**src/rtl/traffic_pkg.sv**
```systemverilog
// Shared types and constants for the traffic-light sequencer.
// Holds the state encoding, lamp one-hot patterns and prescaler width helper.
package traffic_pkg;

    typedef enum logic [1:0] {
        ST_GREEN  = 2'b00,
        ST_YELLOW = 2'b01,
        ST_RED    = 2'b10
    } state_t;

    // Lamp patterns ordered {red, ylw, grn}
    localparam logic [2:0] LAMP_GREEN  = 3'b001;
    localparam logic [2:0] LAMP_YELLOW = 3'b010;
    localparam logic [2:0] LAMP_RED    = 3'b100;

    // Width of a counter spanning 0..div-1; never narrower than one bit
    function automatic int presc_width(input int div);
        return (div <= 2) ? 1 : $clog2(div);
    endfunction

endpackage

```
**src/rtl/tick_prescaler.sv**
```systemverilog
// One-second tick generator: counts 0..TICK_DIV-1, pulses tick on the last count.
// Ports: clk, rst (sync, active-high), clr (restart count at 0), tick (1-cycle pulse).
module tick_prescaler
    import traffic_pkg::*;
#(
    parameter int TICK_DIV = 100000000
) (
    input  logic clk,
    input  logic rst,
    input  logic clr,
    output logic tick
);

    localparam int W = presc_width(TICK_DIV);
    localparam logic [W-1:0] LAST = W'(TICK_DIV - 1);

    logic [W-1:0] cnt;

    assign tick = (cnt == LAST);

    always_ff @(posedge clk) begin
        if (rst || clr || tick) begin
            cnt <= '0;
        end else begin
            cnt <= cnt + W'(1);
        end
    end

endmodule

```
**src/rtl/traffic_light_ctrl.sv**
```systemverilog
// Vehicle traffic-light sequencer GREEN -> YELLOW -> RED with per-state dwell in ticks.
// Ports: clk, rst (sync, active-high), ped_req (async button), red/ylw/grn lamps,
//   sec_left (ticks remaining minus 1), ped_waiting (latched request).
// Optional macro TRAFFIC_PED_REQ_EN enables the pedestrian request that shortens GREEN.
module traffic_light_ctrl
    import traffic_pkg::*;
#(
    parameter int TICK_DIV      = 100000000,
    parameter int GREEN_SEC     = 10,
    parameter int YELLOW_SEC    = 3,
    parameter int RED_SEC       = 8,
    parameter int MIN_GREEN_SEC = 4
) (
    input  logic       clk,
    input  logic       rst,
    input  logic       ped_req,
    output logic       red_trffc_light,
    output logic       ylw_trffc_light,
    output logic       grn_trffc_light,
    output logic [7:0] sec_left,
    output logic       ped_waiting
);

    if (TICK_DIV < 2) begin : g_bad_div
        $error("TICK_DIV must be >= 2");
    end
    if (GREEN_SEC < 1 || GREEN_SEC > 255) begin : g_bad_green
        $error("GREEN_SEC must be in 1..255");
    end
    if (YELLOW_SEC < 1 || YELLOW_SEC > 255) begin : g_bad_yellow
        $error("YELLOW_SEC must be in 1..255");
    end
    if (RED_SEC < 1 || RED_SEC > 255) begin : g_bad_red
        $error("RED_SEC must be in 1..255");
    end
    if (MIN_GREEN_SEC < 1 || MIN_GREEN_SEC > GREEN_SEC) begin : g_bad_min
        $error("MIN_GREEN_SEC must be in 1..GREEN_SEC");
    end

    localparam logic [7:0] G_LD = 8'(GREEN_SEC - 1);
    localparam logic [7:0] Y_LD = 8'(YELLOW_SEC - 1);
    localparam logic [7:0] R_LD = 8'(RED_SEC - 1);

    state_t     state;
    state_t     next_state;
    logic [7:0] next_load;
    logic [7:0] sec_cnt;
    logic [2:0] lamps;
    logic       tick;
    logic       ped_go;
    logic       advance;
    logic       pw;

    always_comb begin
        next_state = ST_GREEN;
        next_load  = G_LD;
        unique case (state)
            ST_GREEN: begin
                next_state = ST_YELLOW;
                next_load  = Y_LD;
            end
            ST_YELLOW: begin
                next_state = ST_RED;
                next_load  = R_LD;
            end
            default: begin
                next_state = ST_GREEN;
                next_load  = G_LD;
            end
        endcase
    end

`ifdef TRAFFIC_PED_REQ_EN
    logic       sync1;
    logic       sync2;
    logic [8:0] elapsed;

    // sec_cnt never exceeds GREEN_SEC-1 while in GREEN, so this cannot underflow
    assign elapsed = 9'(GREEN_SEC) - {1'b0, sec_cnt};
    assign ped_go  = (state == ST_GREEN) && pw
                     && (elapsed >= 9'(MIN_GREEN_SEC));

    always_ff @(posedge clk) begin
        if (rst) begin
            sync1 <= 1'b0;
            sync2 <= 1'b0;
            pw    <= 1'b0;
        end else begin
            sync1 <= ped_req;
            sync2 <= sync1;
            if (advance && next_state == ST_RED) begin
                pw <= 1'b0;
            end else if (sync2 && state != ST_RED) begin
                pw <= 1'b1;
            end
        end
    end
`else
    logic unused_ped;

    assign unused_ped = ped_req;
    assign ped_go     = 1'b0;
    assign pw         = 1'b0;
`endif

    // Expiry and an early pedestrian exit both collapse into one advance
    assign advance = tick && ((sec_cnt == 8'd0) || ped_go);

    tick_prescaler #(
        .TICK_DIV(TICK_DIV)
    ) u_presc (
        .clk (clk),
        .rst (rst),
        .clr (advance),
        .tick(tick)
    );

    always_ff @(posedge clk) begin
        if (rst) begin
            state   <= ST_RED;
            sec_cnt <= R_LD;
        end else if (advance) begin
            state   <= next_state;
            sec_cnt <= next_load;
        end else if (tick) begin
            sec_cnt <= sec_cnt - 8'd1;
        end
    end

    always_comb begin
        lamps = LAMP_RED;
        unique case (state)
            ST_GREEN:  lamps = LAMP_GREEN;
            ST_YELLOW: lamps = LAMP_YELLOW;
            default:   lamps = LAMP_RED;
        endcase
    end

    assign {red_trffc_light, ylw_trffc_light, grn_trffc_light} = lamps;
    assign sec_left    = sec_cnt;
    assign ped_waiting = pw;

endmodule

```
**config.mk**
```make
export PLATFORM = ihp-sg13g2
export DESIGN_NAME = traffic_light_ctrl
export DESIGN_NICKNAME = d
export VERILOG_FILES = /design/src/rtl/traffic_pkg.sv /design/src/rtl/tick_prescaler.sv /design/src/rtl/traffic_light_ctrl.sv
export SDC_FILE = /design/constraint.sdc
export NUM_CORES = 1
export LEC_CHECK = 0
export BUFFER_PORTS_ARGS = -buffer_cell sg13g2_buf_2
export CAP_MARGIN = 10
export CORE_MARGIN = 35
export CORE_UTILIZATION = 59
export CTS_CLUSTER_DIAMETER = 40
export DETAILED_ROUTE_END_ITERATION = 16
export PLACE_DENSITY = 0.79
export SYNTH_ARGS = -nofsm -noshare
export SYNTH_HDL_FRONTEND = slang
export SYNTH_SLANG_ARGS = --single-unit
```
**constraint.sdc**
```tcl
create_clock -name clk -period 1.35 [get_ports clk]
set_input_delay 0.0675 -clock clk [delete_from_list [all_inputs] [get_ports clk]]
set_output_delay 0.0675 -clock clk [all_outputs]
set_load 0.01 [all_outputs]
```
-- Yosys cells after proc, flatten, opt, wreduce, memory -nomap -nowiden
Cells that the tools add are included.
- register bits: 37
- input port bits: 3
- logic and storage cells: 18
- mux-type cells: 5
- equality and inequality tests: 2
- reduce and logical (&&, ||, !) cells: 6
- add/subtract/negate cells: 2
- operators by type and width (kind ; number):
    $add A27 B1 Y27 const B ; 1
    $eq A27 B27 Y1 const B ; 1
    $mux W8 ; 2
    $logic_not A8 Y1 ; 1
    $pmux W4 S2 ; 1
    $sub A8 B1 Y8 const B ; 1
    $pmux W3 S2 ; 1
    $pmux W2 S2 ; 1
    $eq A2 B1 Y1 const B ; 1
    $logic_not A2 Y1 ; 1
    $logic_or A1 B1 Y1 ; 2
    $reduce_bool A2 Y1 ; 1
    $logic_and A1 B1 Y1 ; 1

-- Logic depth before layout (Yosys ltp)
Gate-level depths: netlist (run 1).
- word-level depth: 4
- gate-level depth with buffers: 7
- gate-level depth less buffers: 5

-- By module
A second synthesis (run 1) with hierarchy kept.
- cell total of the unflattened synthesis: 217
- area total of the unflattened synthesis: 3697.7 um^2
- by module, submodules not included (module ; instances ; cells each ; area an instance (um^2) ; sequential area each (um^2)):
    tick_prescaler ; 1 ; 160 ; 2743.4 ; 1322.7
    traffic_light_ctrl ; 1 ; 57 ; 954.3 ; 489.9

-- Worst setup path after synthesis (run 1)
OpenSTA, ideal clock, no wires.
- path type: flip-flop to flip-flop
- from: register u_presc.cnt[0]
- to: register sec_cnt[5], in the netlist sec_left[5]
- setup slack: 0.122 ns
- stages on the path, launching flop included: 7
- data required time: 1.228 ns
- setup time: 0.122 ns
- arrival: 1.107 ns
- cells stage by stage: dfrbpq_1 > nand4_1 > nor4_2 > nand4_1 > buf_4 > nor3_2 > mux2_1
- word-level cells in the longest chain between the ends: 3
- elaborated cells on any way between the ends: 4
- classes of those cells: eq/ne (1); mux (1); reduce/logical (2)
- RTL lines (item ; RTL line ; RTL):
    from (decl) ; tick_prescaler.sv:17 ; logic [W-1:0] cnt;
    from (signal assigned) ; tick_prescaler.sv:25 ; cnt <= cnt + W'(1);
    $eq A27 B27 Y1 * ; tick_prescaler.sv:19 ; assign tick = (cnt == LAST);
    $logic_and A1 B1 Y1 ; traffic_light_ctrl.sv:107 ; assign advance = tick && ((sec_cnt == 8'd0) || ped_go);
    $mux W8 or $reduce_bool A2 Y1 (tied branches) ; -- ;
    to (signal assigned) ; traffic_light_ctrl.sv:124 ; sec_cnt <= next_load;
    to (signal assigned) ; traffic_light_ctrl.sv:126 ; sec_cnt <= sec_cnt - 8'd1;
    to (decl) ; traffic_light_ctrl.sv:47 ; logic [7:0] sec_cnt;
Mark *: on every way between the ends. The rest lies on a longest branch, timed or not.
A chain may end at the register's enable or synchronous reset.

-- Final worst setup path (run 1)
- from: register u_presc.cnt[9]
- to: register u_presc.cnt[21]
- word-level cells in the longest chain between the ends: 4
- elaborated cells on any way between the ends: 5
- classes of those cells: add/sub (1); eq/ne (1); reduce/logical (3)
- RTL lines (item):
    parallel branches: the longest is 4 deep, another holds $add A27 B1 Y27
Parallel ways; which one is timed is not known.

==> results of run 1 <==
-- state kept, by name (all words and copies together), names as in the netlist --
register / count
sec_left: 8
u_presc.cnt: 27
state: 2
-- critical path, stage by stage, from the launching register on --
cell and delay [ns]:
dfrbpq_1 0.26, and4_1 0.22, nand4_1 0.13, buf_2 0.14, buf_1 0.10, nor3_1 0.13
xnor2_1 0.12, nor2_1 0.05
-- repair_timing --
action / CTS / global route
gates resized for setup: 1 / 7
pin swaps: 0 / 3
setup buffers: 0 / 2
endpoints found under the setup margin: 1 / 28
-- cell usage after synthesis, types with 2 or more instances --
cell type,number
a21o_1,3
nand3b_1,3
nand2_1,10
nand3_1,8
nor4_1,6
and4_1,6
nor2b_1,4
and3_1,2
o21ai_1,3
nand2b_1,2
mux2_1,3
inv_1,10
nand4_1,9
buf_8,2
buf_1,5
dfrbpq_1,37
nor2_1,39
nor4_2,2
nor3_1,9
a21oi_1,8
xor2_1,6
buf_2,2
or2_1,6
xnor2_1,20
-- area by class of cell --
type	instances	area [µm²]	area share, %
clock inverters	3	16.33	0.3881
flip-flops and latches	37	1814	43.12
repair buffers	30	283.0	6.727
tie cells	38	275.8	6.555
inverters	10	54.43	1.294
multi-input cells	154	1633	38.81
clock buffers	9	130.6	3.105
-- stage by stage --
| stage | hold WS (ns) | instances | utilization [%] |
|---|---|---|---|
| 2_1_floorplan | 0.2480 | 249 | - |
| 3_3_place_gp | 0.2424 | 267 | 71.83 |
| 3_5_place_dp | 0.2446 | 267 | 71.83 |
| 4_1_cts | 0.003829 | 279 | 74.46 |
| 5_1_grt | -0.0007521 | 281 | 75.34 |
| 6_report | 0.01199 | 281 | 75.34 |
-- routing by layer --
metal   global-route usage, %  vias up  share of wire [%]
Metal1                      -      845                  -
Metal2                  9.106      638                 56
Metal3                  5.410       28                 42
Metal4                      0        0                2.0
Metal5                      0        -                  0
-- cells in the final DEF (no fill, tap or decap), types with 4 or more instances in the layout --
cell type,Yosys,layout
xor2_1,6,6
buf_4,1,10
nand3_1,8,8
buf_1,5,13
nor3_1,9,8
tiehi,1,37
nand2_1,10,10
nor4_1,6,5
nor2_1,39,39
inv_1,10,13
xnor2_1,20,20
nor2b_1,4,4
or2_1,6,6
buf_2,2,14
and4_1,6,6
nand4_1,9,9
dfrbpq_1,37,36
a21oi_1,8,7
-- power groups by stage --
stage                     Combinational (µW)  Clock [µW]  Sequential [µW]
final                                   42.4         510             1480
after global routing                    48.9         571             1470
after CTS                               40.9         526             1470
after detailed placement                40.6           0             1490
after global placement                  40.2           0             1490
after floorplan                         33.6           0             1490
-- final timing paths --
check,from,cells after the start,endpoint
setup / recovery,u_presc.cnt[9],7,u_presc.cnt[21]
setup reg to reg,u_presc.cnt[9],7,u_presc.cnt[21]
hold reg to reg,u_presc.cnt[0],1,u_presc.cnt[0]
hold / removal,rst,2,state[0]
-- cells by family after synthesis --
kind of cell           after synthesis  synth area share (%)
AO/OA/AOI/OAI                       14                 3.823
XOR/XNOR                            26                 10.46
buffers and inverters               20                 4.728
flip-flops                          37                 50.25
multiplexers                         3                 1.509
other                                2                0.4024
AND/OR/NAND/NOR                    111                 28.82
==> results.cfg, run 1 <==
[timing]
report.final.hold_viol_count = 0
fin_tns_setup_ns = 0
relSlewSlack_pct = 89.60
post-route-period-util_pct = 92.77
worst_pin_slew_ns = 0.2608
min_period_ns = 1.252
drv_fanout = 0
timing.final.ws_setup_ns = 0.09764
rsz0062_at_grt = false
setup_viol_count_final = 0
fin_skew_ns = 0.002657
drv_slew = 0
max_freq_mhz = 798.5

[flow_run]
maxCapViolCount = 0

[floorplan]
die_y_um = 148.2
row_count = 19
core_area_mm2 = 0.005585
die_area_mm2 = 0.02196
start_util_pct = 64.59
ios = 15
tap_cells = 0
fp.dieW_um = 148.2

[pwr]
combPwrFrac_pct = 2.1
p_leak_uw = 0.1030
power.clock.fraction_pct = 25.1
ir_drop_mv = 3.428
power_uw = 2028
p_seq_share_pct = 72.8
power.density_mw_per_mm2 = 482.0
p_int_uw = 1737
p_sw_uw = 291.0
swShare_pct = 14.35

[detailed_routing]
metal4WireLength_um = 108
dr_wl_metal3_mm = 2.303
dr.pass1.iters = 4
antenna_left = 0
viasPerCell = 5.377
initialDrtViolationCount = 84
drt_wl_total_mm = 5.503
wl_metal2_mm = 3.092
drc = 0
routed-via-count = 1511
avgRoutedWirePerCell_um = 19.58

[clock_tree]
numCtsBuffers = 9
clock_latency_ns = 0.22
cts-root-buf = buf_4
clkSinkCount = 37
ctsLongestPathBuffers = 2
cts_tree = built
cts_hold_buf = 0
htree_levels = 3
clkTransAtPathRegs_ns = 0.04

[setup_path]
worst-setup-path-type = reg2reg
cp-end-kind = flop
cp-start-kind = flop
r2r_slack_ns = 0.1
path_max_fanout = 7
cp.arrival_ns = 1.36
worstPathRequired_ns = 1.46

[synth]
seq_area_frac_synth_pct = 50.25
synth_area_per_cell_um2 = 16.93
synthCells = 213
ys_dominant_reg_cell = dfrbpq_1
yosys-top-cells-area = dfrbpq_1, xnor2_1, nor2_1, nand4_1, and4_1
synth_cell_types = 32
synth_area_leader_cell = dfrbpq_1
netlist_area_mm2 = 0.003607
yosys.area.top_type_share_pct = 50.25
yosysWarnings = 1
ys_seq_elements = 37

[final_layout]
final_layout_size_suffix_gt1_share_pct = 12.81
insertedDiodeCount = 0
nFillCells = 257
nets = 283
syn2layout_area_growth_pct = 16.65
fin_area_mm2 = 0.004208

[place]
hpwl_mm = 4.055
place.port_buffers = 12
routabilityCongestion = 0.4755
preCtsSetupSlack_ns = 0.03794
placed_area_mm2 = 0.004012

[grt]
grt_remaining_overflow = 0
first_global_vias = 1493
grt_max_degree = 9
antenna_found_initial = 0
grt_first_pass_wirelength_mm = 8.719
grtUsageTotal_pct = 3.533

[hold_path]
min_path_type = in2reg

[run_status]
status = finished, final reports clean
Note: power is estimated with default switching activity, not from simulation.
==> inputs of run 2 (changes only) <==
Settings changed: SETUP_SLACK_MARGIN set to 0.5.
==> run 2 against run 1 <==
  * Die area stayed put
  * Largest cell class unchanged
  * Register-to-register slack about the same
  * First-iteration DRC count is 18% higher
  * Global-route usage grew 0.25 points
  * Critical path depth stayed put
  * Final cell count is 7.8% higher
  * Sequential share of layout area is 2.7 points lower
  * Total power increased by 2.1%
  * Core utilization rose by 5.9 points
  * Sequential cell count stayed put
  * Via count rose by 7.8%
  * Wire length up 8.8%
  * Critical endpoint is now sec_left[2]
  * Highest routed layer is now Metal5
==> results.cfg, run 2 (same netlist as run 1, synthesis figures left out) <==
[clock_tree]
ctsLongestPathBuffers = 2
numCtsBuffers = 9
cts-root-buf = buf_4
cts_tree = built
htree_levels = 3
clock_latency_ns = 0.23
clkTransAtPathRegs_ns = 0.04
cts_hold_buf = 0
clkSinkCount = 37

[final_layout]
finalNonFillerCells = 303
nFillCells = 220
syn2layout_area_growth_pct = 25.75
largest_register_ffs = 27
layout_common_cells = tiehi, buf_1, dfrbpq_1
insertedDiodeCount = 0
final_layout_size_suffix_gt1_share_pct = 26.40
top_register = u_presc.cnt
nets = 302
layout_commonest_cell = tiehi

[pwr]
p_leak_uw = 0.09044
power.clock.fraction_pct = 25.8
ir_drop_mv = 3.670
p_int_uw = 1772
p_seq_share_pct = 71.3
swShare_pct = 14.47
power.density_mw_per_mm2 = 456.7
p_sw_uw = 299.8
combPwrFrac_pct = 2.9

[grt]
antenna_found_initial = 0
grt_max_degree = 9
grt_first_pass_wirelength_mm = 9.576
first_global_vias = 1627
grtUsageTotal_pct = 3.785
grt_remaining_overflow = 0

[detailed_routing]
drt_wl_total_mm = 5.988
routed-via-count = 1629
wl_metal2_mm = 3.478
antenna_left = 0
viasPerCell = 5.376
avgRoutedWirePerCell_um = 19.76
dr_wl_metal3_mm = 2.336
initialDrtViolationCount = 99
dr.pass1.iters = 4
drc = 0
metal4WireLength_um = 129

[floorplan]
die_y_um = 148.2
start_util_pct = 64.59
row_count = 19
core_area_mm2 = 0.005585
fp.dieW_um = 148.2
die_area_mm2 = 0.02196
ios = 15
tap_cells = 0

[setup_path]
worst_r2r_endpoint = sec_left[2]
cp.arrival_ns = 1.36
cp-end-kind = flop
cp-start-kind = flop
r2r-start = u_presc.cnt[5]
worst-setup-path-type = reg2reg
worstPathRequired_ns = 1.45
r2r_slack_ns = 0.09
rr_worst_depth = 7
path_max_fanout = 6

[hold_path]
min_path_type = in2reg
holdPathEnd = sec_left[4]
min_from = rst
hold_depth = 3

[place]
hpwl_mm = 4.133
routabilityCongestion = 0.4898
place.port_buffers = 12
placedCellCount = 267

[timing]
drv_fanout = 0
fin_skew_ns = 0.007777
holdWs_ns = 0.09968
relSlewSlack_pct = 90.41
setup_viol_count_final = 0
report.final.hold_viol_count = 0
drv_slew = 0
rsz0062_at_grt = true
max_freq_mhz = 795.7
post-route-period-util_pct = 93.10
min_period_ns = 1.257
fin_tns_setup_ns = 0
worst_pin_slew_ns = 0.2404

[run_status]
status = finished, final reports clean

[flow_run]
maxCapViolCount = 0
[run 2: changes by cell type in the layout (fill, tap and decap cells not counted)]
cell,before,now
and4_1,6,5
and4_2,0,1
buf_1,13,28
buf_2,14,18
buf_4,10,11
buf_8,2,4
dfrbpq_1,36,26
dfrbpq_2,1,11
nor2_1,39,15
nor2_2,1,25
nor3_1,8,6
nor3_2,2,4
[run 2: cell type report]
class | instances | area (µm²) | area share [%]
clock buffer | 12 | 152.4 | 3.360
clock inverter | 3 | 16.33 | 0.3600
timing repair buffer | 49 | 468.1 | 10.32
multi-input combinational | 154 | 1736 | 38.28
inverter | 10 | 54.43 | 1.200
tie | 38 | 275.8 | 6.080
sequential | 37 | 1833 | 40.40
[run 2: power by group through the flow]
stage	Clock [µW]	Combinational (µW)	Sequential (µW)
after global routing	589	66.4	1480
after global placement	0	40.6	1500
after detailed placement	0	41.0	1500
after floorplan	0	38.1	1490
after CTS	553	54.5	1480
final	535	59.9	1480
[run 2: metrics by stage]
stage | total power (µW) | util (%) | cell area, µm² | setup WS (ns)
2_1_floorplan | 1533 | - | 3955 | 0.2027
3_3_place_gp | 1536 | 72.87 | 4070 | 0.05046
3_5_place_dp | 1537 | 72.87 | 4070 | 0.009749
4_1_cts | 2082 | 79.73 | 4453 | 0.1402
5_1_grt | 2131 | 81.22 | 4536 | 0.004665
6_report | 2072 | 81.22 | 4536 | 0.09321
[run 2: worst max-delay path: stages, from the launching register on]
cell	delay [ns]
dfrbpq_1	0.23
nand3_1	0.15
nor4_2	0.20
nand4_1	0.17
buf_4	0.13
buf_4	0.08
o21ai_1	0.08
nand3b_1	0.09
[run 2: worst max path at each step]
stage / startpoint / to / depth (start not counted)
after floorplan: u_presc.cnt[2] / sec_left[5] / 6
after global placement: u_presc.cnt[14] / u_presc.cnt[0] / 7
after detailed placement: u_presc.cnt[4] / u_presc.cnt[1] / 7
after CTS: u_presc.cnt[3] / sec_left[2] / 7
after global routing: u_presc.cnt[1] / sec_left[2] / 7
final: u_presc.cnt[5] / sec_left[2] / 7
[run 2: metal layers]
layer | vias up | track usage (%) | part of all wire (%)
Metal5 | - | 0 | 0.73
Metal4 | 3 | 0 | 2.2
Metal3 | 31 | 5.651 | 39
Metal2 | 713 | 9.933 | 58
Metal1 | 882 | - | -
[run 2: what timing repair did]
action,4_1_cts,5_1_grt
resized for setup,20,10
pin swaps,14,9
setup buffers,16,5
setup endpoints to repair,34,34
==> inputs of run 3 (changes only) <==
Settings changed: PLACE_DENSITY 0.79 to not set, PLACE_DENSITY_LB_ADDON set to 0.3, REMOVE_ABC_BUFFERS set to 1.
==> run 3 against run 2 <==
  * Non-clock buffer count rose by 7
  * Highest routed layer is now Metal4
  * Setup slack got worse by 0.030 ns
  * Largest power group unchanged
  * Design area rose by 1.4%
  * Critical path depth rose by 3
  * Sequential cell count did not move
  * Clock skew fell by 0.0035 ns
  * First-iteration DRC count rose by 25%
==> results.cfg, run 3 (same netlist as run 1, synthesis figures left out) <==
[detailed_routing]
drt_wl_total_mm = 6.514
drc = 0
initialDrtViolationCount = 124
dr.pass1.iters = 4
antenna_left = 0
routed-via-count = 1643
avgRoutedWirePerCell_um = 21.22
viasPerCell = 5.352

[grt]
grt_remaining_overflow = 0
grtUsageTotal_pct = 3.829
grt_max_degree = 9
grt_first_pass_wirelength_mm = 9.676
antenna_found_initial = 0
first_global_vias = 1615

[pwr]
p_leak_uw = 0.08992
power.density_mw_per_mm2 = 443.9
ir_drop_mv = 4.792

[timing]
rsz0062_at_grt = true
post-route-period-util_pct = 95.28
drv_fanout = 0
setup_viol_count_final = 0
drv_slew = 0
fin_tns_setup_ns = 0
worst_pin_slew_ns = 0.2596
timing.final.ws_setup_ns = 0.06371
fin_skew_ns = 0.004306
report.final.hold_viol_count = 0
max_freq_mhz = 777.4
min_period_ns = 1.286
holdWs_ns = 0.1475
relSlewSlack_pct = 89.65

[setup_path]
worst-setup-path-type = reg2reg
path_max_fanout = 2
worst-path-buf-inv = 5
cpPeakStageDelay_ns = 0.20
worstPathRequired_ns = 1.44
cp_top_family = buffers and inverters
path_common_cell = buf_1
cp.arrival_ns = 1.38
crit_chain = nand4_1 > buf_2 > nor4_2 > buf_1 > buf_1 > buf_2 > buf_1 > nand2_2 > xnor2_1 > nor2_1
cp-end-kind = flop
crit_slowest_cell = dfrbpq_1
cp-start-kind = flop

[final_layout]
finalNonFillerCells = 307
multiInputGateArea_mm2 = 0.001758
nFillCells = 209
layout_commonest_cell = tiehi
insertedDiodeCount = 0
regArea_mm2 = 0.001829
nets = 309
largest_register_ffs = 27
final_layout_size_suffix_gt1_share_pct = 25.73
top_register = u_presc.cnt
fin_util_pct = 82.39
layout_common_cells = tiehi, buf_1, dfrbpq_1
syn2layout_area_growth_pct = 27.57

[run_status]
status = finished, final reports clean

[floorplan]
die_y_um = 148.2
row_count = 19
core_area_mm2 = 0.005585
start_util_pct = 64.59
fp.dieW_um = 148.2
ios = 15
die_area_mm2 = 0.02196
tap_cells = 0

[clock_tree]
ctsLongestPathBuffers = 2
htree_levels = 3
cts_tree = built
numCtsBuffers = 9
clkTransAtPathRegs_ns = 0.04
clkSinkCount = 37
clock_latency_ns = 0.22
cts-root-buf = buf_4
cts_hold_buf = 0

[place]
placedCellCount = 268
routabilityCongestion = 0.4706
preCtsSetupSlack_ns = 0.03359
place.port_buffers = 12
hpwl_mm = 4.187

[hold_path]
min_path_type = in2reg

[flow_run]
maxCapViolCount = 0
-- run 3: changes by cell type in the layout (fill, tap and decap cells not counted), sizes merged --
cell | previous run | this run
buf | 61 | 65
-- run 3: what timing repair did --
| item | CTS | global route |
|---|---|---|
| cloned | 0 | 0 |
| pin swaps | 26 | 21 |
| setup endpoints to repair | 37 | 37 |
| setup buffers | 19 | 8 |
| resized for setup | 42 | 16 |
-- run 3: report_power, final --
part | switching [µW] | internal (µW)
Sequential | 3.19 | 1470
Combinational | 39.5 | 25.9
Clock | 250 | 251
-- run 3: metal layers --
metal / up-vias / GRT usage (%) / routed length (µm)
Metal4: 0 / 0 / 200
Metal3: 30 / 5.507 / 2445
Metal1: 895 / - / -
Metal2: 718 / 10.32 / 3868
Metal5: - / 0 / 0
-- run 3: final cells by class --
class / instances / area share [%]
multi-input combinational: 154 / 38.21
clock inverter: 3 / 0.3549
timing repair buffer: 56 / 11.67
inverter: 10 / 1.183
clock buffer: 9 / 2.839
sequential: 37 / 39.75
tie: 38 / 5.994
-- run 3: worst register-to-register path, stage by stage, from the launching register on --
cell      delay (ns)
dfrbpq_1        0.20
nand4_1         0.15
buf_2           0.12
nor4_2          0.12
buf_1           0.11
buf_1           0.07
buf_2           0.07
buf_1           0.07
nand2_2         0.04
xnor2_1         0.10
nor2_1          0.09
-- run 3: through the flow --
step | instance area, µm² | power, µW
final | 4601 | 2042
after detailed placement | 3992 | 1531
after global placement | 3992 | 1529
after global routing | 4601 | 2100
after floorplan | 3752 | 1516
after CTS | 4456 | 2044
-- run 3: final timing paths --
path         cells after the start         endpoint  slack, ns            from
min                              3  u_presc.cnt[17]       0.15             rst
max reg2reg                     10  u_presc.cnt[17]       0.06  u_presc.cnt[1]
min reg2reg                      2      sec_left[1]       0.30     sec_left[1]
max                             10  u_presc.cnt[17]       0.06  u_presc.cnt[1]
